This design was run with a modified .lib file in place of the original IHP SG13G2 PDK's. Gate delays, capacitances and power were changed (see the excerpt below), so these are not the results of the original IHP SG13G2. The PDK's .lef, .gds and wire RC files are unchanged.

--- src/rtl/axi_cmd_pkg.sv ---
// Shared definitions for the host-link command decoder and response generator:
// command/response code words, tdest source encodings and the TX framer state set.
package axi_cmd_pkg;

  // Command code words seen by the rx decoder (ASCII in the 32-bit word)
  localparam logic [31:0] CMD_WWCC = 32'h5757_4343;
  localparam logic [31:0] CMD_WWFF = 32'h5757_4646;
  localparam logic [31:0] CMD_RRCC = 32'h5252_4343;
  localparam logic [31:0] CMD_RRFF = 32'h5252_4646;
  localparam logic [31:0] CMD_WWDA = 32'h5757_4441;

  // Response code words placed at the head of every transmitted frame
  localparam logic [31:0] RSP_AACC = 32'h4141_4343;
  localparam logic [31:0] RSP_AAFF = 32'h4141_4646;
  localparam logic [31:0] RSP_DDCC = 32'h4444_4343;
  localparam logic [31:0] RSP_DDFF = 32'h4444_4646;

  // Response sources carried on tdest
  localparam logic [3:0] DEST_CHIRP_WACK = 4'd0;
  localparam logic [3:0] DEST_FMC_WACK   = 4'd1;
  localparam logic [3:0] DEST_CHIRP_RD   = 4'd2;
  localparam logic [3:0] DEST_FMC_RD     = 4'd3;

  typedef enum logic [2:0] {
    ST_IDLE,
    ST_HEADER,
    ST_ID,
    ST_PAYLOAD,
    ST_DROP,
    ST_GAP
  } tx_state_t;

  // Map a response source to its header code word; unknown sources never reach HEADER
  function automatic logic [31:0] rsp_code(input logic [3:0] dest);
    logic [31:0] code;
    case (dest)
      DEST_CHIRP_WACK: code = RSP_AACC;
      DEST_FMC_WACK:   code = RSP_AAFF;
      DEST_CHIRP_RD:   code = RSP_DDCC;
      DEST_FMC_RD:     code = RSP_DDFF;
      default:         code = 32'h0000_0000;
    endcase
    return code;
  endfunction

  // Increment that sticks at all-ones instead of wrapping
  function automatic logic [15:0] sat_inc16(input logic [15:0] value);
    return (value == 16'hFFFF) ? value : value + 16'd1;
  endfunction

endpackage

--- src/rtl/axis_out_reg.sv ---
// Single-entry AXI-Stream register slice. A word is loaded only when the slot
// is empty or is being taken this cycle; otherwise the held word stays stable.
module axis_out_reg
  import axi_cmd_pkg::*;
(
  input  logic        axi_tclk,
  input  logic        axi_tresetn,
  input  logic        load,
  input  logic [31:0] load_data,
  input  logic        load_last,
  input  logic        tready,
  output logic [31:0] tdata,
  output logic        tvalid,
  output logic        tlast,
  output logic        can_load
);

  assign can_load = !tvalid | tready;

  // Hold the word until accepted; refill or empty the slot on acceptance
  always_ff @(posedge axi_tclk or negedge axi_tresetn) begin
    if (!axi_tresetn) begin
      tdata  <= 32'h0000_0000;
      tvalid <= 1'b0;
      tlast  <= 1'b0;
    end else if (load & can_load) begin
      tdata  <= load_data;
      tvalid <= 1'b1;
      tlast  <= load_last;
    end else if (tready) begin
      tvalid <= 1'b0;
      tlast  <= 1'b0;
    end
  end

endmodule

--- src/rtl/axi_tx_response_gen.sv ---
// Frames tagged register-block responses for the host link as
// response code, command ID, payload. Enforces a payload length cap
// (truncating over-long frames) and a fixed idle gap after each frame.
module axi_tx_response_gen
  import axi_cmd_pkg::*;
#(
  parameter int MAX_PAYLOAD = 64,
  parameter int IFG_CYCLES  = 24
) (
  input  logic        axi_tclk,
  input  logic        axi_tresetn,
  input  logic        enable_tx_encode,
  input  logic [31:0] rsp_axis_tdata,
  input  logic        rsp_axis_tvalid,
  input  logic        rsp_axis_tlast,
  input  logic [3:0]  rsp_axis_tdest,
  input  logic [31:0] rsp_axis_tuser,
  output logic        rsp_axis_tready,
  output logic [31:0] tdata,
  output logic        tvalid,
  output logic        tlast,
  input  logic        tready,
  output logic [15:0] err_count,
  output logic        busy
);

  localparam logic [7:0] LAST_BEAT_IDX = 8'(MAX_PAYLOAD - 1);
  localparam logic [4:0] GAP_INIT      = 5'(IFG_CYCLES);

  tx_state_t   state;
  logic [3:0]  cap_dest;
  logic [31:0] cap_user;
  logic [7:0]  beat_cnt;
  logic [4:0]  gap_cnt;
  logic        drop_from_idle;

  logic        out_load;
  logic [31:0] out_data;
  logic        out_last;
  logic        out_can_load;

  // A payload beat is taken only in lockstep with loading it into the output slot
  assign rsp_axis_tready = ((state == ST_PAYLOAD) & out_can_load) | (state == ST_DROP);

  // Select the word offered to the output slot in each framing state
  always_comb begin
    out_load = 1'b0;
    out_data = 32'h0000_0000;
    out_last = 1'b0;
    case (state)
      ST_HEADER: begin
        out_load = out_can_load;
        out_data = rsp_code(cap_dest);
      end
      ST_ID: begin
        out_load = out_can_load;
        out_data = cap_user;
      end
      ST_PAYLOAD: begin
        out_load = out_can_load & rsp_axis_tvalid;
        out_data = rsp_axis_tdata;
        out_last = rsp_axis_tlast | (beat_cnt == LAST_BEAT_IDX);
      end
      default: begin
        out_load = 1'b0;
      end
    endcase
  end

  // Framing state machine with error counting and inter-frame gap timing
  always_ff @(posedge axi_tclk or negedge axi_tresetn) begin
    if (!axi_tresetn) begin
      state          <= ST_IDLE;
      cap_dest       <= 4'd0;
      cap_user       <= 32'h0000_0000;
      beat_cnt       <= 8'd0;
      gap_cnt        <= 5'd0;
      drop_from_idle <= 1'b0;
      err_count      <= 16'd0;
      busy           <= 1'b0;
    end else begin
      case (state)
        ST_IDLE: begin
          if (enable_tx_encode & rsp_axis_tvalid) begin
            cap_dest <= rsp_axis_tdest;
            cap_user <= rsp_axis_tuser;
            busy     <= 1'b1;
            if (rsp_axis_tdest <= DEST_FMC_RD) begin
              state <= ST_HEADER;
            end else begin
              state          <= ST_DROP;
              drop_from_idle <= 1'b1;
              err_count      <= sat_inc16(err_count);
            end
          end
        end
        ST_HEADER: begin
          if (out_can_load) state <= ST_ID;
        end
        ST_ID: begin
          if (out_can_load) begin
            state    <= ST_PAYLOAD;
            beat_cnt <= 8'd0;
          end
        end
        ST_PAYLOAD: begin
          if (out_load) begin
            beat_cnt <= beat_cnt + 8'd1;
            if (rsp_axis_tlast) begin
              state   <= ST_GAP;
              gap_cnt <= GAP_INIT;
            end else if (beat_cnt == LAST_BEAT_IDX) begin
              state          <= ST_DROP;
              drop_from_idle <= 1'b0;
              err_count      <= sat_inc16(err_count);
            end
          end
        end
        ST_DROP: begin
          if (rsp_axis_tvalid & rsp_axis_tlast) begin
            if (drop_from_idle) begin
              state <= ST_IDLE;
              busy  <= 1'b0;
            end else begin
              state   <= ST_GAP;
              gap_cnt <= GAP_INIT;
            end
          end
        end
        ST_GAP: begin
          if (gap_cnt == 5'd0) begin
            state <= ST_IDLE;
            busy  <= 1'b0;
          end else begin
            gap_cnt <= gap_cnt - 5'd1;
          end
        end
        default: begin
          state <= ST_IDLE;
          busy  <= 1'b0;
        end
      endcase
    end
  end

  axis_out_reg u_out_reg (
    .axi_tclk    (axi_tclk),
    .axi_tresetn (axi_tresetn),
    .load        (out_load),
    .load_data   (out_data),
    .load_last   (out_last),
    .tready      (tready),
    .tdata       (tdata),
    .tvalid      (tvalid),
    .tlast       (tlast),
    .can_load    (out_can_load)
  );

endmodule

--- config.mk ---
export PLATFORM = ihp-sg13g2
export DESIGN_NAME = axi_tx_response_gen
export DESIGN_NICKNAME = d
export VERILOG_FILES = /design/src/rtl/axi_cmd_pkg.sv /design/src/rtl/axis_out_reg.sv /design/src/rtl/axi_tx_response_gen.sv
export SDC_FILE = /design/constraint.sdc
export NUM_CORES = 1
export LEC_CHECK = 0
export ABC_AREA = 1
export BUFFER_PORTS_ARGS = -buffer_cell sg13g2_buf_2
export CORE_UTILIZATION = 30
export CTS_BUF_LIST = sg13g2_buf_4
export CTS_CLUSTER_DIAMETER = 200
export CTS_CLUSTER_SIZE = 5
export DETAILED_ROUTE_END_ITERATION = 8
export LIB_FILES = /design/modified/sg13g2_stdcell_typ_1p20V_25C.lib
export PLACE_DENSITY = 0.49
export SYNTH_ARGS = -nofsm -noshare
export SYNTH_HDL_FRONTEND = slang
export SYNTH_SLANG_ARGS = --single-unit
--- constraint.sdc ---
create_clock -name axi_tclk -period 1.51 [get_ports axi_tclk]
set_input_delay 0 -clock axi_tclk [delete_from_list [all_inputs] [get_ports axi_tclk]]
set_output_delay 0 -clock axi_tclk [all_outputs]
set_load 0.1 [all_outputs]
--- ihp-sg13g2_excerpts/config.mk ---
# Some lines of ihp-sg13g2/config.mk
# The design's config.mk overrides what is set with ?=.
export DONT_USE_CELLS += \
sg13g2_lgcp_1 \
sg13g2_sighold \
sg13g2_slgcp_1 \
sg13g2_dfrbp_2
export MIN_ROUTING_LAYER    ?= Metal2
export MAX_ROUTING_LAYER    ?= Metal5
--- ihp-sg13g2_excerpts/tech.lef ---
# Some lines of ihp-sg13g2/lef/sg13g2_tech.lef
LAYER Metal1
  TYPE ROUTING ;
  DIRECTION HORIZONTAL ;
  PITCH 0.42 ;
  WIDTH 0.16 ;
END Metal1
LAYER Metal2
  TYPE ROUTING ;
  DIRECTION VERTICAL ;
  PITCH 0.48 ;
  WIDTH 0.20 ;
END Metal2
LAYER Metal3
  TYPE ROUTING ;
  DIRECTION HORIZONTAL ;
  PITCH 0.42 ;
  WIDTH 0.20 ;
END Metal3
LAYER Metal4
  TYPE ROUTING ;
  DIRECTION VERTICAL ;
  PITCH 0.48 ;
  WIDTH 0.20 ;
END Metal4
LAYER Metal5
  TYPE ROUTING ;
  DIRECTION HORIZONTAL ;
  PITCH 0.42 ;
  WIDTH 0.20 ;
END Metal5
# Some lines of ihp-sg13g2/lef/sg13g2_stdcell.lef
SITE CoreSite
  CLASS CORE ;
  SIZE 0.48 BY 3.78 ;
END CoreSite
--- ihp-sg13g2_excerpts/setRC.tcl ---
# Some lines of ihp-sg13g2/setRC.tcl
# kohm/um and pF/um, for estimates until the routed wires are extracted.
set_layer_rc -layer Metal2 -resistance 2.53519E-03 -capacitance 1.69121E-04
set_layer_rc -layer Metal3 -resistance 1.54329E-03 -capacitance 1.82832E-04
set_layer_rc -layer Metal4 -resistance 6.31424E-04 -capacitance 1.66454E-04
set_layer_rc -layer Metal5 -resistance 6.84051E-04 -capacitance 8.57431E-05
set_wire_rc -signal -resistance 2.07259E-03 -capacitance 1.73072E-04
set_wire_rc -clock -resistance 2.48603E-03 -capacitance 1.44812E-04
--- ihp-sg13g2_excerpts/modified/cells.lib ---
/* modified .lib: these are not the original PDK's values */
/* An excerpt, not the whole library; the values are the modified ones that the flow read. Cells:
   for some kinds of gate, the type with the most instances after synthesis of the first run. It
   also covers part of the worst setup path after synthesis of the first run. Some of that path's
   arcs have their delay table, with only the index points near the path's slews and loads. Further
   tables are examples, with their first few index points only. Everything else is left out. */
/* /design/modified/sg13g2_stdcell_typ_1p20V_25C.lib (modified) */
library (sg13g2_stdcell_typ_1p20V_25C) {
  delay_model : table_lookup;
  capacitive_load_unit (1,pf);
  leakage_power_unit : "1pW";
  time_unit : "1ns";
  voltage_unit : "1V";
  nom_voltage : 1.2;
  power_lut_template (POWER_7x7ds1) {
    variable_1 : input_transition_time;
    variable_2 : total_output_net_capacitance;
  }
  lu_table_template (TIMING_DELAY_7x7ds1) {
    variable_1 : input_net_transition;
    variable_2 : total_output_net_capacitance;
  }
  power_lut_template (passive_POWER_7x1ds1) {
    variable_1 : input_transition_time;
  }
  cell (sg13g2_a221oi_1) {
    area : 14.5152;
    cell_leakage_power : 232.048;
    pin (Y) {
      direction : "output";
      function : "!((A1*A2)+(B1*B2)+C1)";
      max_capacitance : 0.3;
      timing () {
        related_pin : "A1";
        timing_sense : negative_unate;
        timing_type : combinational;
        cell_rise (TIMING_DELAY_7x7ds1) {
          index_1 ("0.0186, 0.0966, 0.174");
          index_2 ("0.001, 0.0234, 0.039");
          values ( \
            "0.10679, 0.30735, 0.444921", \
            "0.135137, 0.3378, 0.475713", \
            "0.154811, 0.360753, 0.498959" \
          );
        }
      }
    }
    pin (A1) {
      direction : "input";
      capacitance : 0.00281822;
    }
    pin (A2) {
      direction : "input";
      capacitance : 0.00285235;
    }
    pin (B1) {
      direction : "input";
      capacitance : 0.0027783;
    }
    pin (B2) {
      direction : "input";
      capacitance : 0.00286956;
    }
    pin (C1) {
      direction : "input";
      capacitance : 0.0027131;
    }
  }
  cell (sg13g2_and3_1) {
    area : 12.7008;
    cell_leakage_power : 190.661;
    pin (X) {
      direction : "output";
      function : "(A*B*C)";
      max_capacitance : 0.3;
      timing () {
        related_pin : "A";
        timing_sense : positive_unate;
        timing_type : combinational;
        cell_rise (TIMING_DELAY_7x7ds1) {
          index_1 ("0.0186, 0.0966");
          index_2 ("0.001, 0.0234");
          values ( \
            "0.0952944, 0.175438", \
            "0.129002, 0.209687" \
          );
        }
      }
    }
    pin (A) {
      direction : "input";
      capacitance : 0.00192715;
    }
    pin (B) {
      direction : "input";
      capacitance : 0.00191095;
    }
    pin (C) {
      direction : "input";
      capacitance : 0.00191708;
    }
  }
  cell (sg13g2_buf_1) {
    area : 7.2576;
    cell_leakage_power : 114.73;
    pin (X) {
      direction : "output";
      function : "A";
      max_capacitance : 0.3;
    }
    pin (A) {
      direction : "input";
      capacitance : 0.00208232;
    }
  }
  cell (sg13g2_buf_16) {
    area : 45.36;
    pin (X) {
      direction : "output";
      function : "A";
      max_capacitance : 4.8;
      timing () {
        related_pin : "A";
        timing_sense : positive_unate;
        timing_type : combinational;
        cell_rise (TIMING_DELAY_7x7ds1) {
          index_1 ("0.0186, 0.0966");
          index_2 ("0.001, 0.3744, 0.624");
          values ( \
            "0.0682829, 0.158529, 0.212284", \
            "0.114204, 0.205907, 0.259548" \
          );
        }
      }
    }
    pin (A) {
      direction : "input";
      capacitance : 0.0156859;
    }
  }
  cell (sg13g2_dfrbpq_1) {
    area : 48.9888;
    cell_leakage_power : 561.568;
    pin (Q) {
      direction : "output";
      function : "IQ";
      max_capacitance : 0.3;
      timing () {
        related_pin : "CLK";
        timing_sense : non_unate;
        timing_type : rising_edge;
        cell_rise (TIMING_DELAY_7x7ds1) {
          index_1 ("0.0186, 0.0966");
          index_2 ("0.108, 0.18");
          values ( \
            "0.46541, 0.66857", \
            "0.504152, 0.707442" \
          );
        }
      }
    }
    pin (CLK) {
      direction : "input";
      capacitance : 0.00243732;
      internal_power () {
        rise_power (passive_POWER_7x1ds1) {
          index_1 ("0.0186, 0.0966, 0.174");
          values ( \
            "0.00872697, 0.0084218, 0.00844265" \
          );
        }
      }
    }
    pin (D) {
      direction : "input";
      capacitance : 0.00124927;
    }
    pin (RESET_B) {
      direction : "input";
      capacitance : 0.00447626;
    }
    ff (IQ,IQN) {
      clear : "RESET_B'";
      clocked_on : "CLK";
      next_state : "D";
    }
  }
  cell (sg13g2_inv_1) {
    area : 5.4432;
    cell_leakage_power : 69.3035;
    pin (Y) {
      direction : "output";
      function : "!(A)";
      max_capacitance : 0.3;
    }
    pin (A) {
      direction : "input";
      capacitance : 0.00189252;
    }
  }
  cell (sg13g2_inv_2) {
    area : 7.2576;
    pin (Y) {
      direction : "output";
      function : "!(A)";
      max_capacitance : 0.6;
      timing () {
        related_pin : "A";
        timing_sense : negative_unate;
        timing_type : combinational;
        cell_rise (TIMING_DELAY_7x7ds1) {
          index_1 ("0.0186, 0.0966, 0.174");
          index_2 ("0.001, 0.0468");
          values ( \
            "0.0164513, 0.0775579", \
            "0.0309704, 0.116579", \
            "0.0380204, 0.147297" \
          );
        }
      }
    }
    pin (A) {
      direction : "input";
      capacitance : 0.00374542;
    }
  }
  cell (sg13g2_mux2_1) {
    area : 18.144;
    cell_leakage_power : 394.142;
    pin (X) {
      direction : "output";
      function : "(!S*A0)+(S*A1)";
      max_capacitance : 0.3;
      timing () {
        related_pin : "A0";
        timing_sense : positive_unate;
        timing_type : combinational;
        cell_rise (TIMING_DELAY_7x7ds1) {
          index_1 ("0.0186, 0.0966");
          index_2 ("0.001, 0.0234, 0.039");
          values ( \
            "0.0660981, 0.125182, 0.16232", \
            "0.0958103, 0.155173, 0.192392" \
          );
        }
      }
    }
    pin (A0) {
      direction : "input";
      capacitance : 0.00197419;
    }
    pin (A1) {
      direction : "input";
      capacitance : 0.00204807;
    }
    pin (S) {
      direction : "input";
      capacitance : 0.00358572;
    }
  }
  cell (sg13g2_nand2_1) {
    area : 7.2576;
    cell_leakage_power : 130.805;
    pin (Y) {
      direction : "output";
      function : "!(A*B)";
      max_capacitance : 0.3;
      internal_power () {
        related_pin : "B";
        rise_power (POWER_7x7ds1) {
          index_1 ("0.0186, 0.0966, 0.174");
          index_2 ("0.001, 0.0234");
          values ( \
            "0.00172634, 0.00185691", \
            "0.00159133, 0.00173643", \
            "0.00169429, 0.00168186" \
          );
        }
      }
    }
    pin (A) {
      direction : "input";
      capacitance : 0.00279935;
    }
    pin (B) {
      direction : "input";
      capacitance : 0.00288878;
    }
  }
  cell (sg13g2_nand3_1) {
    area : 9.072;
    pin (Y) {
      direction : "output";
      function : "!(A*B*C)";
      max_capacitance : 0.3;
      timing () {
        related_pin : "B";
        timing_sense : negative_unate;
        timing_type : combinational;
        cell_fall (TIMING_DELAY_7x7ds1) {
          index_1 ("0.3294, 0.6408");
          index_2 ("0.001, 0.0234");
          values ( \
            "0.106392, 0.274589", \
            "0.134887, 0.352163" \
          );
        }
      }
    }
    pin (A) {
      direction : "input";
      capacitance : 0.00279338;
    }
    pin (B) {
      direction : "input";
      capacitance : 0.00291921;
    }
    pin (C) {
      direction : "input";
      capacitance : 0.00288979;
    }
  }
  cell (sg13g2_nor2_1) {
    area : 7.2576;
    cell_leakage_power : 72.9727;
    pin (Y) {
      direction : "output";
      function : "!(A+B)";
      max_capacitance : 0.3;
    }
    pin (A) {
      direction : "input";
      capacitance : 0.00243254;
    }
    pin (B) {
      direction : "input";
      capacitance : 0.00233525;
    }
  }
  cell (sg13g2_nor2b_2) {
    area : 12.7008;
    pin (Y) {
      direction : "output";
      function : "!(A+!B_N)";
      max_capacitance : 0.6;
      timing () {
        related_pin : "A";
        timing_sense : negative_unate;
        timing_type : combinational;
        cell_rise (TIMING_DELAY_7x7ds1) {
          index_1 ("0.0966, 0.174, 0.3294");
          index_2 ("0.001, 0.0468");
          values ( \
            "0.0646447, 0.254826", \
            "0.077746, 0.297136", \
            "0.0959508, 0.370017" \
          );
        }
      }
    }
    pin (A) {
      direction : "input";
      capacitance : 0.00453732;
    }
    pin (B_N) {
      direction : "input";
      capacitance : 0.00214438;
    }
  }
  cell (sg13g2_o21ai_1) {
    area : 9.072;
    cell_leakage_power : 196.292;
    pin (Y) {
      direction : "output";
      function : "!((A1+A2)*B1)";
      max_capacitance : 0.3;
      timing () {
        related_pin : "A2";
        timing_sense : negative_unate;
        timing_type : combinational;
        cell_rise (TIMING_DELAY_7x7ds1) {
          index_1 ("0.0186, 0.0966, 0.174, 0.3294");
          index_2 ("0.001, 0.0234, 0.039");
          values ( \
            "0.0391841, 0.144964, 0.216903", \
            "0.0588913, 0.168835, 0.24101", \
            "0.0727231, 0.192153, 0.264621", \
            "0.0926784, 0.2355, 0.312239" \
          );
        }
      }
      internal_power () {
        related_pin : "B1";
        rise_power (POWER_7x7ds1) {
          index_1 ("0.0186, 0.0966, 0.174");
          index_2 ("0.001, 0.0234");
          values ( \
            "0.00214041, 0.00278949", \
            "0.00194658, 0.00249118", \
            "0.00213398, 0.00230836" \
          );
        }
      }
    }
    pin (A1) {
      direction : "input";
      capacitance : 0.00232637;
    }
    pin (A2) {
      direction : "input";
      capacitance : 0.00230501;
    }
    pin (B1) {
      direction : "input";
      capacitance : 0.00221464;
    }
  }
  cell (sg13g2_or3_1) {
    area : 12.7008;
    cell_leakage_power : 213.365;
    pin (X) {
      direction : "output";
      function : "(A+B+C)";
      max_capacitance : 0.3;
      timing () {
        related_pin : "A";
        timing_sense : positive_unate;
        timing_type : combinational;
        cell_rise (TIMING_DELAY_7x7ds1) {
          index_1 ("0.0186, 0.0966, 0.174");
          index_2 ("0.001, 0.0234, 0.039");
          values ( \
            "0.0568096, 0.116333, 0.154798", \
            "0.092789, 0.15266, 0.191089", \
            "0.11725, 0.178082, 0.216478" \
          );
        }
      }
    }
    pin (A) {
      direction : "input";
      capacitance : 0.0020235;
    }
    pin (B) {
      direction : "input";
      capacitance : 0.00197155;
    }
    pin (C) {
      direction : "input";
      capacitance : 0.0018744;
    }
  }
  cell (sg13g2_xnor2_1) {
    area : 14.5152;
    cell_leakage_power : 229.825;
    pin (Y) {
      direction : "output";
      function : "!(A^B)";
      max_capacitance : 0.3;
      timing () {
        related_pin : "A";
        timing_sense : non_unate;
        timing_type : combinational;
        cell_rise (TIMING_DELAY_7x7ds1) {
          index_1 ("0.0186, 0.0966, 0.174");
          index_2 ("0.001, 0.0234");
          values ( \
            "0.069083, 0.236747", \
            "0.104061, 0.2776", \
            "0.12579, 0.312886" \
          );
        }
      }
    }
    pin (A) {
      direction : "input";
      capacitance : 0.00483474;
    }
    pin (B) {
      direction : "input";
      capacitance : 0.00437595;
    }
  }
}
The following results are with the modified .lib, not the original.
# == Use of the excerpt's cells after synthesis of the first run ==
# synth_cells_by_type
cell_type,n,area_um2
nand2_1,110,798.3
dfrbpq_1,104,5094.8
o21ai_1,82,743.9
inv_1,58,315.7
mux2_1,41,743.9
nand3_1,21,190.5
buf_1,18,130.6
nor2_1,14,101.6
xnor2_1,7,101.6
a221oi_1,6,87.1
inv_2,2,14.5
buf_16,1,45.4
and3_1,1,12.7
nor2b_2,1,12.7
or3_1,1,12.7
other types (15),45,509.8
all cells,512,8915.9

# == Slew, load and delay along the worst setup path after synthesis of the first run ==
# OpenSTA, ideal clock, no wires.
# synth_path_start
path_type,register -> register
launch_clock_arrival_ns,0.0000
# synth_path_arcs
cell_type,arc,edge_in_out,in_slew_ns,fanout,output_load_pF,arc_delay_ns
dfrbpq_1,CLK -> Q,rise -> rise,0.0000,6,0.1156,0.4778
nand3_1,B -> Y,rise -> fall,0.4825,3,0.0103,0.2004
inv_2,A -> Y,fall -> rise,0.1572,1,0.0028,0.0406
nand4_1,A -> Y,rise -> fall,0.0337,3,0.0106,0.1240
nor2_2,B -> Y,fall -> rise,0.1802,3,0.0100,0.1302
nand4_1,A -> Y,rise -> fall,0.1081,2,0.0088,0.1346
nor2b_2,A -> Y,fall -> rise,0.1685,2,0.0072,0.1063
nand4_1,A -> Y,rise -> fall,0.0907,2,0.0044,0.0977
o21ai_1,A2 -> Y,fall -> rise,0.1286,1,0.0080,0.1003
buf_8,A -> X,rise -> rise,0.0856,8,0.0406,0.1270
buf_16,A -> X,rise -> rise,0.0442,10,0.0275,0.0898
nand2_1,A -> Y,rise -> fall,0.0269,1,0.0022,0.0334
o21ai_1,B1 -> Y,fall -> rise,0.0711,1,0.0012,0.0289
# synth_path_end
arrival_ns,1.6911
required_time_ns,1.3846
setup_slack_ns,-0.3065

The following results are with the modified .lib, not the original.
==> flow_summary.ini, run 1 <==
[run_status]
status = finished with violations
violations = max-fanout violations

[critical_path]
worstPathMaxFanout = 2
required_ns = 1.77
worst_setup_path_end_kind = register
critPathKind = reg -> reg
start_kind = register
critPathArrivalTime_ns = 1.71
reg2reg_slack_ns = 0.06

[pwr]
leakagePower_nw = 1510
clkPwrFrac = 0.111
peakVddDrop_uv = 10900
intPower_w = 0.00553
comb_power_share = 0.398
p_seq_frac = 0.491
switchingPower_w = 0.00317
powerDensity_nw_per_um2 = 725
swShare = 0.364

[global_routing]
grt_pass1_wl_um = 30000
grt_max_degree = 17
grt_usage = 0.0617
grt_pass1_vias = 4586
antenna_found_initial = 0
grt_overflow = 0

[sta]
rsz0062_at_grt = true
period_needed_ns = 1.45
maxSlewViolCount = 0
max_slew.worst_pin.slew_ns = 0.299
setup_ws_ns = 0.0625
fin_skew_ns = 0.0101
slew_headroom = 0.881
drv_fanout = 1
post-route-period-util = 0.959
hold_ws_ns = 0.0252
final-setup-viol-count = 0
hold_viol = 0
fmax_mhz = 691

[job]
cap_violations = 0

[detailed_routing]
vias = 4283
drt_first_iter_violations = 153
ant_nets = 0
dr.pass1.iters = 4
vias_per_cell = 5.41
drc_errors = 0
wl_per_cell_um = 24.9
wirelength_um = 19700

[logic_synthesis]
synth-seq-cells = 104
synth-main-ff-cell = dfrbpq_1
avgSynthCellArea_sq_um = 17.4
synth_nets = 586
ys_warn_count = 1
synthesis.area_sq_um = 8920
syn_inst = 512
yosysSeqAreaShare = 0.571
synth.distinct_cells = 30

[layout]
diodes = 0
final_cell_mix = buf_2 (133), nand2_1 (107), dfrbpq_1 (96)
layout.nets = 853
drive_gt1_frac = 0.220
nFillCells = 1818
ff_latch_area_sq_um = 5110
fin_area_sq_um = 12000
multi_input_area_sq_um = 3240
utilization = 0.411
fin_cells = 792
final_common_cell = buf_2
area_delta_synth_final_pct = 34.7

[clock_tree]
cts_sinks = 104
cts-root-buf = buf_4
clk_latency_ns = 0.38
tritoncts = built
cts.clk_slew.worst_paths_ns = 0.07
htree_levels = 4
cts_made_buffers = 17
cts_buffer_depth = 2

[floorplan]
rows = 45
die_width_um = 207
tap_cells = 0
die-area_sq_um = 43000
dieHeight_um = 207
pin_count = 126
start_util = 0.305
core_area_sq_um = 29200

[placement]
pre_cts_ws_ns = -0.0202
dp_hpwl_um = 15100
dp_cells = 673
place_congestion = 0.482
dpl_cell_area_sq_um = 10300
port_buffers = 125

[min_path]
hold_class = in -> async
cells in the mapped netlist, types with 2 or more instances:
master	n	share of area
nand2_1	110	0.090
dfrbpq_1	104	0.57
o21ai_1	82	0.083
inv_1	58	0.035
mux2_1	41	0.083
nand3_1	21	0.021
buf_1	18	0.015
nor2_1	14	0.011
xnor2_1	7	0.011
a21oi_1	6	0.0061
a221oi_1	6	0.0098
nand2b_1	6	0.0061
nand4_1	6	0.0073
xor2_1	6	0.0098
a21o_1	4	0.0057
nor3_1	4	0.0041
nor2b_1	3	0.0031
buf_8	2	0.0053
inv_2	2	0.0016
nor2_2	2	0.0024
timing repair:
item,in CTS,in global routing
setup endpoints to repair,8,38
hold buffers,73,0
hold endpoints to repair,74,0
setup buffers,9,6
gates resized for setup,0,12
pin swaps,1,3
worst max-delay path, stage by stage, from the launching register on:
cell and delay [ns]:
dfrbpq_2 0.21, nand3_1 0.09, inv_2 0.03, nand4_1 0.11
nor2_2 0.11, nand4_1 0.12, buf_1 0.12, buf_1 0.08
buf_1 0.07, buf_1 0.08, buf_1 0.08, buf_1 0.08
xor2_1 0.12, o21ai_1 0.05
power by group through the flow:
stage	Sequential [W]	Combinational [W]	Clock, W
detailed placement	0.00434	0.00334	0
CTS	0.00428	0.00346	0.00102
finish	0.00427	0.00347	0.000963
global placement	0.00432	0.00332	0
global route	0.00434	0.00372	0.00112
floorplan	0.00554	0.00128	0
state kept, by name (all words and copies together) (netlist names), 3 cells and up:
signal and count:
gap_cnt 5, state 3, err_count 16, u_out_reg.tdata 32
cap_user 32, cap_dest 4, beat_cnt 8
final timing paths:
check | to | depth (start not counted) | startpoint
min in group axi_tclk | cap_user[11]$_DFFE_PN0P_ | 4 | rsp_axis_tuser[11]
max reg2reg | err_count[10]$_DFFE_PN0P_ | 13 | err_count[0]$_DFFE_PN0P_
max in group asynchronous | u_out_reg.tdata[15]$_DFFE_PN0P_ | 3 | axi_tresetn
max | err_count[10]$_DFFE_PN0P_ | 13 | err_count[0]$_DFFE_PN0P_
min reg2reg | u_out_reg.tdata[1]$_DFFE_PN0P_ | 2 | u_out_reg.tdata[1]$_DFFE_PN0P_
min | beat_cnt[4]$_DFFE_PN0P_ | 2 | axi_tresetn
cell families after synthesis:
group | count (synthesis) | share of synthesized area
DFF | 104 | 0.571
xor gates and xnor gates | 13 | 0.0212
AOI/OAI and AO/OA | 99 | 0.106
muxes | 41 | 0.0834
and+or+nand+nor | 171 | 0.152
buffers and inverters | 84 | 0.0659
routing by layer:
metal,wire [um],vias to the layer above,global-route usage
Metal5,0,-,0
Metal4,229,0,0
Metal1,-,2316,-
Metal3,9160,51,0.103
Metal2,10300,1916,0.148
layout make-up:
type                    instances  share of cell area
repair buffers                271               0.249
clock buffers                  17              0.0205
multi-input cells             324               0.270
flip-flops and latches        104               0.426
inverters                      61              0.0284
clock inverters                15             0.00680
metrics by stage:
stage / total power [W] / TNS [ns]
final: 0.00870 / 0
after global routing: 0.00918 / -1.23
after CTS: 0.00875 / 0
after detailed placement: 0.00767 / -0.0644
after global placement: 0.00764 / 0
after floorplan: 0.00683 / -1.10
Power figures use the tool's default switching activity.
==> run 2, diff against run 1 <==
--- a/config.mk
+++ b/config.mk
@@ -6,14 +6,16 @@
 export NUM_CORES = 1
 export LEC_CHECK = 0
 export ABC_AREA = 1
-export BUFFER_PORTS_ARGS = -buffer_cell sg13g2_buf_2
+export BUFFER_PORTS_ARGS = -buffer_cell sg13g2_buf_4
+export CELL_PAD_IN_SITES_DETAIL_PLACEMENT = 0
+export CELL_PAD_IN_SITES_GLOBAL_PLACEMENT = 1
 export CORE_UTILIZATION = 30
 export CTS_BUF_LIST = sg13g2_buf_4
 export CTS_CLUSTER_DIAMETER = 200
 export CTS_CLUSTER_SIZE = 5
 export DETAILED_ROUTE_END_ITERATION = 8
 export LIB_FILES = /design/modified/sg13g2_stdcell_typ_1p20V_25C.lib
-export PLACE_DENSITY = 0.49
+export PLACE_DENSITY = 0.59
 export SYNTH_ARGS = -nofsm -noshare
 export SYNTH_HDL_FRONTEND = slang
 export SYNTH_SLANG_ARGS = --single-unit
The following results are with the modified .lib, not the original.
==> run 2 against run 1 <==
The run still ends with max-fanout violations unresolved. Cell count rose by 0.63%. Total power increased by 2.3%. Non-clock buffer count grew 12. Sequential power hardly changed. Maximum frequency is 3.8% lower. Core utilization is 2.5 points higher. Via count increased by 0.28%. Flip-flop and latch count stayed put. Die area stayed put. Critical path type unchanged. Critical endpoint is now err_count[9]$_DFFE_PN0P_. Largest power group unchanged.
==> flow_summary.ini, run 2 (same netlist as run 1, synthesis figures left out) <==
[floorplan]
tap_cells = 0
start_util = 0.305
die-area_sq_um = 43000
pin_count = 126
dieHeight_um = 207
core_area_sq_um = 29200
die_width_um = 207
rows = 45

[detailed_routing]
vias = 4295
vias_per_cell = 5.39
ant_nets = 0
wirelength_um = 20500
drt_first_iter_violations = 145
dr.pass1.iters = 4
drc_errors = 0
wl_per_cell_um = 25.7

[sta]
max_slew.worst_pin.slew_ns = 0.271
fin_skew_ns = 0.0110
fmax_mhz = 665
maxSlewViolCount = 0
rsz0062_at_grt = true
post-route-period-util = 0.996
final-setup-viol-count = 0
hold_viol = 0
drv_fanout = 1
period_needed_ns = 1.50
slew_headroom = 0.892

[layout]
area_delta_synth_final_pct = 42.8
top_regs = cap_user: 32 flops, u_out_reg.tdata: 32 flops, err_count: 16 flops
diodes = 0
fin_cells = 797
final_common_cell = buf_4
multi_input_area_sq_um = 3260
drive_gt1_frac = 0.226
nFillCells = 1757
final_cell_mix = buf_4 (144), nand2_1 (105), dfrbpq_1 (98)
ff_latch_area_sq_um = 5110
layout.nets = 865

[run_status]
violations = max-fanout violations
status = finished with violations

[clock_tree]
tritoncts = built
clk_latency_ns = 0.38
cts.clk_slew.worst_paths_ns = 0.06
htree_levels = 4
cts_made_buffers = 17
cts_buffer_depth = 2
cts_sinks = 104
cts-root-buf = buf_4

[placement]
dp_cells = 680
place_congestion = 0.478
dp_hpwl_um = 15800
port_buffers = 125

[global_routing]
antenna_found_initial = 0
grt_max_degree = 17
grt_pass1_vias = 4715
grt_pass1_wl_um = 31900
grt_overflow = 0
grt_usage = 0.0658

[critical_path]
critPathKind = reg -> reg
start_kind = register
worstPathMaxFanout = 8
required_ns = 1.76
critPathArrivalTime_ns = 1.75
worst_setup_path_end_kind = register

[job]
cap_violations = 0

[min_path]
hold_class = in -> reg

[pwr]
finalPower_w = 0.00891
leakagePower_nw = 1470
peakVddDrop_uv = 7080
powerDensity_nw_per_um2 = 699
-- run 2: cell types whose count changed in the layout (fill, tap and decap cells not counted), sizes merged --
cell  before  now
inv       76   69
buf      215  227
-- run 2: power by group --
group	switching (W)	internal, W	total, W
combinational	0.00234	0.00134	0.00368
clock	0.000564	0.000384	0.000949
sequential	0.000282	0.00400	0.00428
-- run 2: metrics by stage --
step | setup WS (ns) | util | instance area (sq um) | hold slack, ns | setup TNS, ns
after floorplan | -0.102 | - | 8930 | 0.0793 | -1.10
after global placement | 0.0280 | 0.377 | 11000 | 0.161 | 0
after detailed placement | -0.0606 | 0.377 | 11000 | 0.163 | -0.555
after CTS | -0.0274 | 0.433 | 12700 | 0.221 | -0.171
after global routing | -0.199 | 0.436 | 12700 | 0.186 | -2.61
final | 0.00553 | 0.436 | 12700 | 0.242 | 0
-- run 2: path summary, 6_finish.rpt --
kind | startpoint | to | slack [ns] | cells past startpoint
worst max-delay path | err_count[2]$_DFFE_PN0P_ | err_count[9]$_DFFE_PN0P_ | 0.006 | 12
worst max register to register | err_count[2]$_DFFE_PN0P_ | err_count[9]$_DFFE_PN0P_ | 0.006 | 12
min in group asynchronous | axi_tresetn | u_out_reg.tdata[8]$_DFFE_PN0P_ | 0.31 | 2
worst min-delay path | rsp_axis_tuser[27] | cap_user[27]$_DFFE_PN0P_ | 0.24 | 4
worst min register to register | cap_user[28]$_DFFE_PN0P_ | cap_user[28]$_DFFE_PN0P_ | 0.28 | 2
max in group asynchronous | axi_tresetn | cap_user[28]$_DFFE_PN0P_ | 0.59 | 4
-- run 2: cell type report --
type,count,area share
Timing Repair Buffer,283,0.294
Inverter,61,0.0269
Multi-Input combinational cell,324,0.256
Sequential cell,104,0.401
Clock buffer,17,0.0194
Clock inverter,8,0.00342
-- run 2: worst max-delay path, stage by stage, from the launching register on --
cell	delay, ns
dfrbpq_2	0.20
nand3_1	0.11
inv_2	0.04
nand4_1	0.12
nor2_2	0.10
nand4_1	0.14
nor2b_2	0.11
nand4_1	0.12
o21ai_1	0.09
buf_2	0.15
buf_8	0.12
nand2_1	0.04
o21ai_1	0.03
-- run 2: repair_timing --
item / in CTS / in global routing
gates resized for setup: 3 / 17
hold buffers: 73 / 0
endpoints found under the hold margin: 76 / 0
setup buffers: 21 / 6
pin swaps: 5 / 5
setup endpoints to repair: 13 / 38
-- run 2: routing by layer --
layer,vias to the layer above,wire length [um],global-route usage
Metal3,38,9600,0.109
Metal5,-,0,0
Metal4,0,215,0
Metal1,2331,-,-
Metal2,1926,10700,0.159
==> run 3, diff against run 2 <==
--- a/config.mk
+++ b/config.mk
@@ -9,6 +9,7 @@
 export BUFFER_PORTS_ARGS = -buffer_cell sg13g2_buf_4
 export CELL_PAD_IN_SITES_DETAIL_PLACEMENT = 0
 export CELL_PAD_IN_SITES_GLOBAL_PLACEMENT = 1
+export CORE_ASPECT_RATIO = 0.6
 export CORE_UTILIZATION = 30
 export CTS_BUF_LIST = sg13g2_buf_4
 export CTS_CLUSTER_DIAMETER = 200
The following results are with the modified .lib, not the original.
==> run 3 against run 2 <==
The run ends with max-fanout violations, negative setup slack unresolved. Worst setup slack got worse by 0.013 ns. Highest routed layer unchanged. Hold slack lost 0.20 ns. Core utilization grew 0.62 points. Total power increased by 0.11%. Largest power group unchanged. Cell count is 1.4% lower. Via count increased by 1.5%. Non-clock buffer count fell by 11. First-iteration DRC count rose by 14%. Sequential share of layout area increased by 0.36 points. Wire length grew 3.6%.
==> flow_summary.ini, run 3 (same netlist as run 1, synthesis figures left out) <==
[placement]
place_congestion = 0.456
dp_hpwl_um = 16100
dpl_cell_area_sq_um = 11000
pre_cts_ws_ns = 0.0103
dp_cells = 680
port_buffers = 125

[detailed_routing]
wirelength_um = 21200
drt_first_iter_violations = 166
wl_per_cell_um = 27.0
drc_errors = 0
dr.pass1.iters = 4
vias_per_cell = 5.55
ant_nets = 0
vias = 4359

[sta]
max_slew.worst_pin.slew_ns = 0.295
hold_viol = 0
setup_ws_ns = -0.00731
final-setup-viol-count = 3
drv_fanout = 1
period_needed_ns = 1.52
maxSlewViolCount = 0
fin_skew_ns = 0.00617
post-route-period-util = 1.00
fin_setup_tns_ns = -0.0136
fmax_mhz = 659
rsz0062_at_grt = true
slew_headroom = 0.882

[job]
cap_violations = 0

[critical_path]
start_kind = register
worst_setup_path_end_kind = register
critPathSlowestCell = dfrbpq_2
crit_chain = nand3_1 > inv_2 > nand4_1 > nor2_2 > nand4_1 > nor2b_2 > nand4_1 > o21ai_1 > buf_2 > nand2_1 > o21ai_1
max_stage_delay_ns = 0.21
critPathArrivalTime_ns = 1.75
critPathKind = reg -> reg
worstPathMaxFanout = 5
cp_common_cell = nand4_1
required_ns = 1.74

[layout]
nFillCells = 1705
fin_cells = 786
top_regs = cap_user: 32 flops, u_out_reg.tdata: 32 flops, err_count: 16 flops
diodes = 0
utilization = 0.442
layout.nets = 854
multi_input_area_sq_um = 3280
final_common_cell = buf_4
drive_gt1_frac = 0.234
final_cell_mix = buf_4 (143), nand2_1 (101), dfrbpq_1 (98)
fin_area_sq_um = 12600
ff_latch_area_sq_um = 5110
area_delta_synth_final_pct = 41.6

[clock_tree]
cts-root-buf = buf_4
cts.clk_slew.worst_paths_ns = 0.06
htree_levels = 4
clk_latency_ns = 0.36
tritoncts = built
cts_buffer_depth = 2
cts_sinks = 104
cts_made_buffers = 17

[floorplan]
start_util = 0.312
core_area_sq_um = 28600
tap_cells = 0
die_width_um = 258
rows = 34
die-area_sq_um = 43400
pin_count = 126
dieHeight_um = 169

[global_routing]
grt_usage = 0.0659
grt_pass1_wl_um = 32900
antenna_found_initial = 0
grt_max_degree = 17
grt_pass1_vias = 4720
grt_overflow = 0

[pwr]
peakVddDrop_uv = 18500
powerDensity_nw_per_um2 = 706
leakagePower_nw = 1430

[run_status]
status = finished with violations
violations = max-fanout violations, negative setup slack

[min_path]
hold_class = in -> reg
## run 3: cell count changes in the layout (fill, tap and decap cells not counted), moves of 2 or more
cell           before  now
nand2_1           105  101
dlygate4sd3_1      73   71
nand2_2             5    9
buf_8               5    3
buf_1              66   60
## run 3: area by class of cell
type	count	share of cell area
inverter	61	0.0273
multi-input combinational	324	0.260
clock buffer	17	0.0196
clock inverter	8	0.00345
timing repair buffer	272	0.286
sequential	104	0.405
## run 3: repair_timing
| action | in CTS | in global routing |
|---|---|---|
| hold buffers | 70 | 1 |
| resized for setup | 1 | 22 |
| endpoints found under the hold margin | 72 | 1 |
| setup buffers | 0 | 10 |
| gates cloned | 0 | 0 |
| pin swaps | 0 | 7 |
| endpoints found under the setup margin | 5 | 38 |
## run 3: worst paths after layout
| kind | startpoint | end | slack [ns] | cells after the start |
|---|---|---|---|---|
| max reg2reg | err_count[2]$_DFFE_PN0P_ | err_count[11]$_DFFE_PN0P_ | -0.007 | 11 |
| min | enable_tx_encode | err_count[0]$_DFFE_PN0P_ | 0.04 | 7 |
| max in group asynchronous | axi_tresetn | err_count[11]$_DFFE_PN0P_ | 1.01 | 3 |
| min reg2reg | cap_user[7]$_DFFE_PN0P_ | cap_user[7]$_DFFE_PN0P_ | 0.28 | 2 |
| min in group asynchronous | axi_tresetn | u_out_reg.tdata[11]$_DFFE_PN0P_ | 0.05 | 2 |
| max | err_count[2]$_DFFE_PN0P_ | err_count[11]$_DFFE_PN0P_ | -0.007 | 11 |
## run 3: per-layer routing
layer	global-route usage	vias up	wire length [um]
Metal1	-	2306	-
Metal2	0.163	1999	11700
Metal3	0.106	54	9230
Metal4	0.000599	0	277
Metal5	0	-	0
## run 3: through the flow
| stage | power, W | hold WS [ns] |
|---|---|---|
| 2_1_floorplan | 0.00683 | 0.0793 |
| 3_3_place_gp | 0.00788 | 0.158 |
| 3_5_place_dp | 0.00790 | 0.160 |
| 4_1_cts | 0.00897 | 0.00197 |
| 5_1_grt | 0.00943 | 0.0142 |
| 6_report | 0.00892 | 0.0427 |
## run 3: critical path, delay by kind of cell, from the launching register on
family | cells | cell delay, ns
simple gates | 7 | 0.73
compound gates | 2 | 0.23
buf+inv | 2 | 0.22
flops | 1 | 0.21
## run 3: report_power, final
part | switching [W] | total (W) | internal, W
combinational | 0.00235 | 0.00367 | 0.00131
clock | 0.000561 | 0.000946 | 0.000383
sequential | 0.000307 | 0.00430 | 0.00400
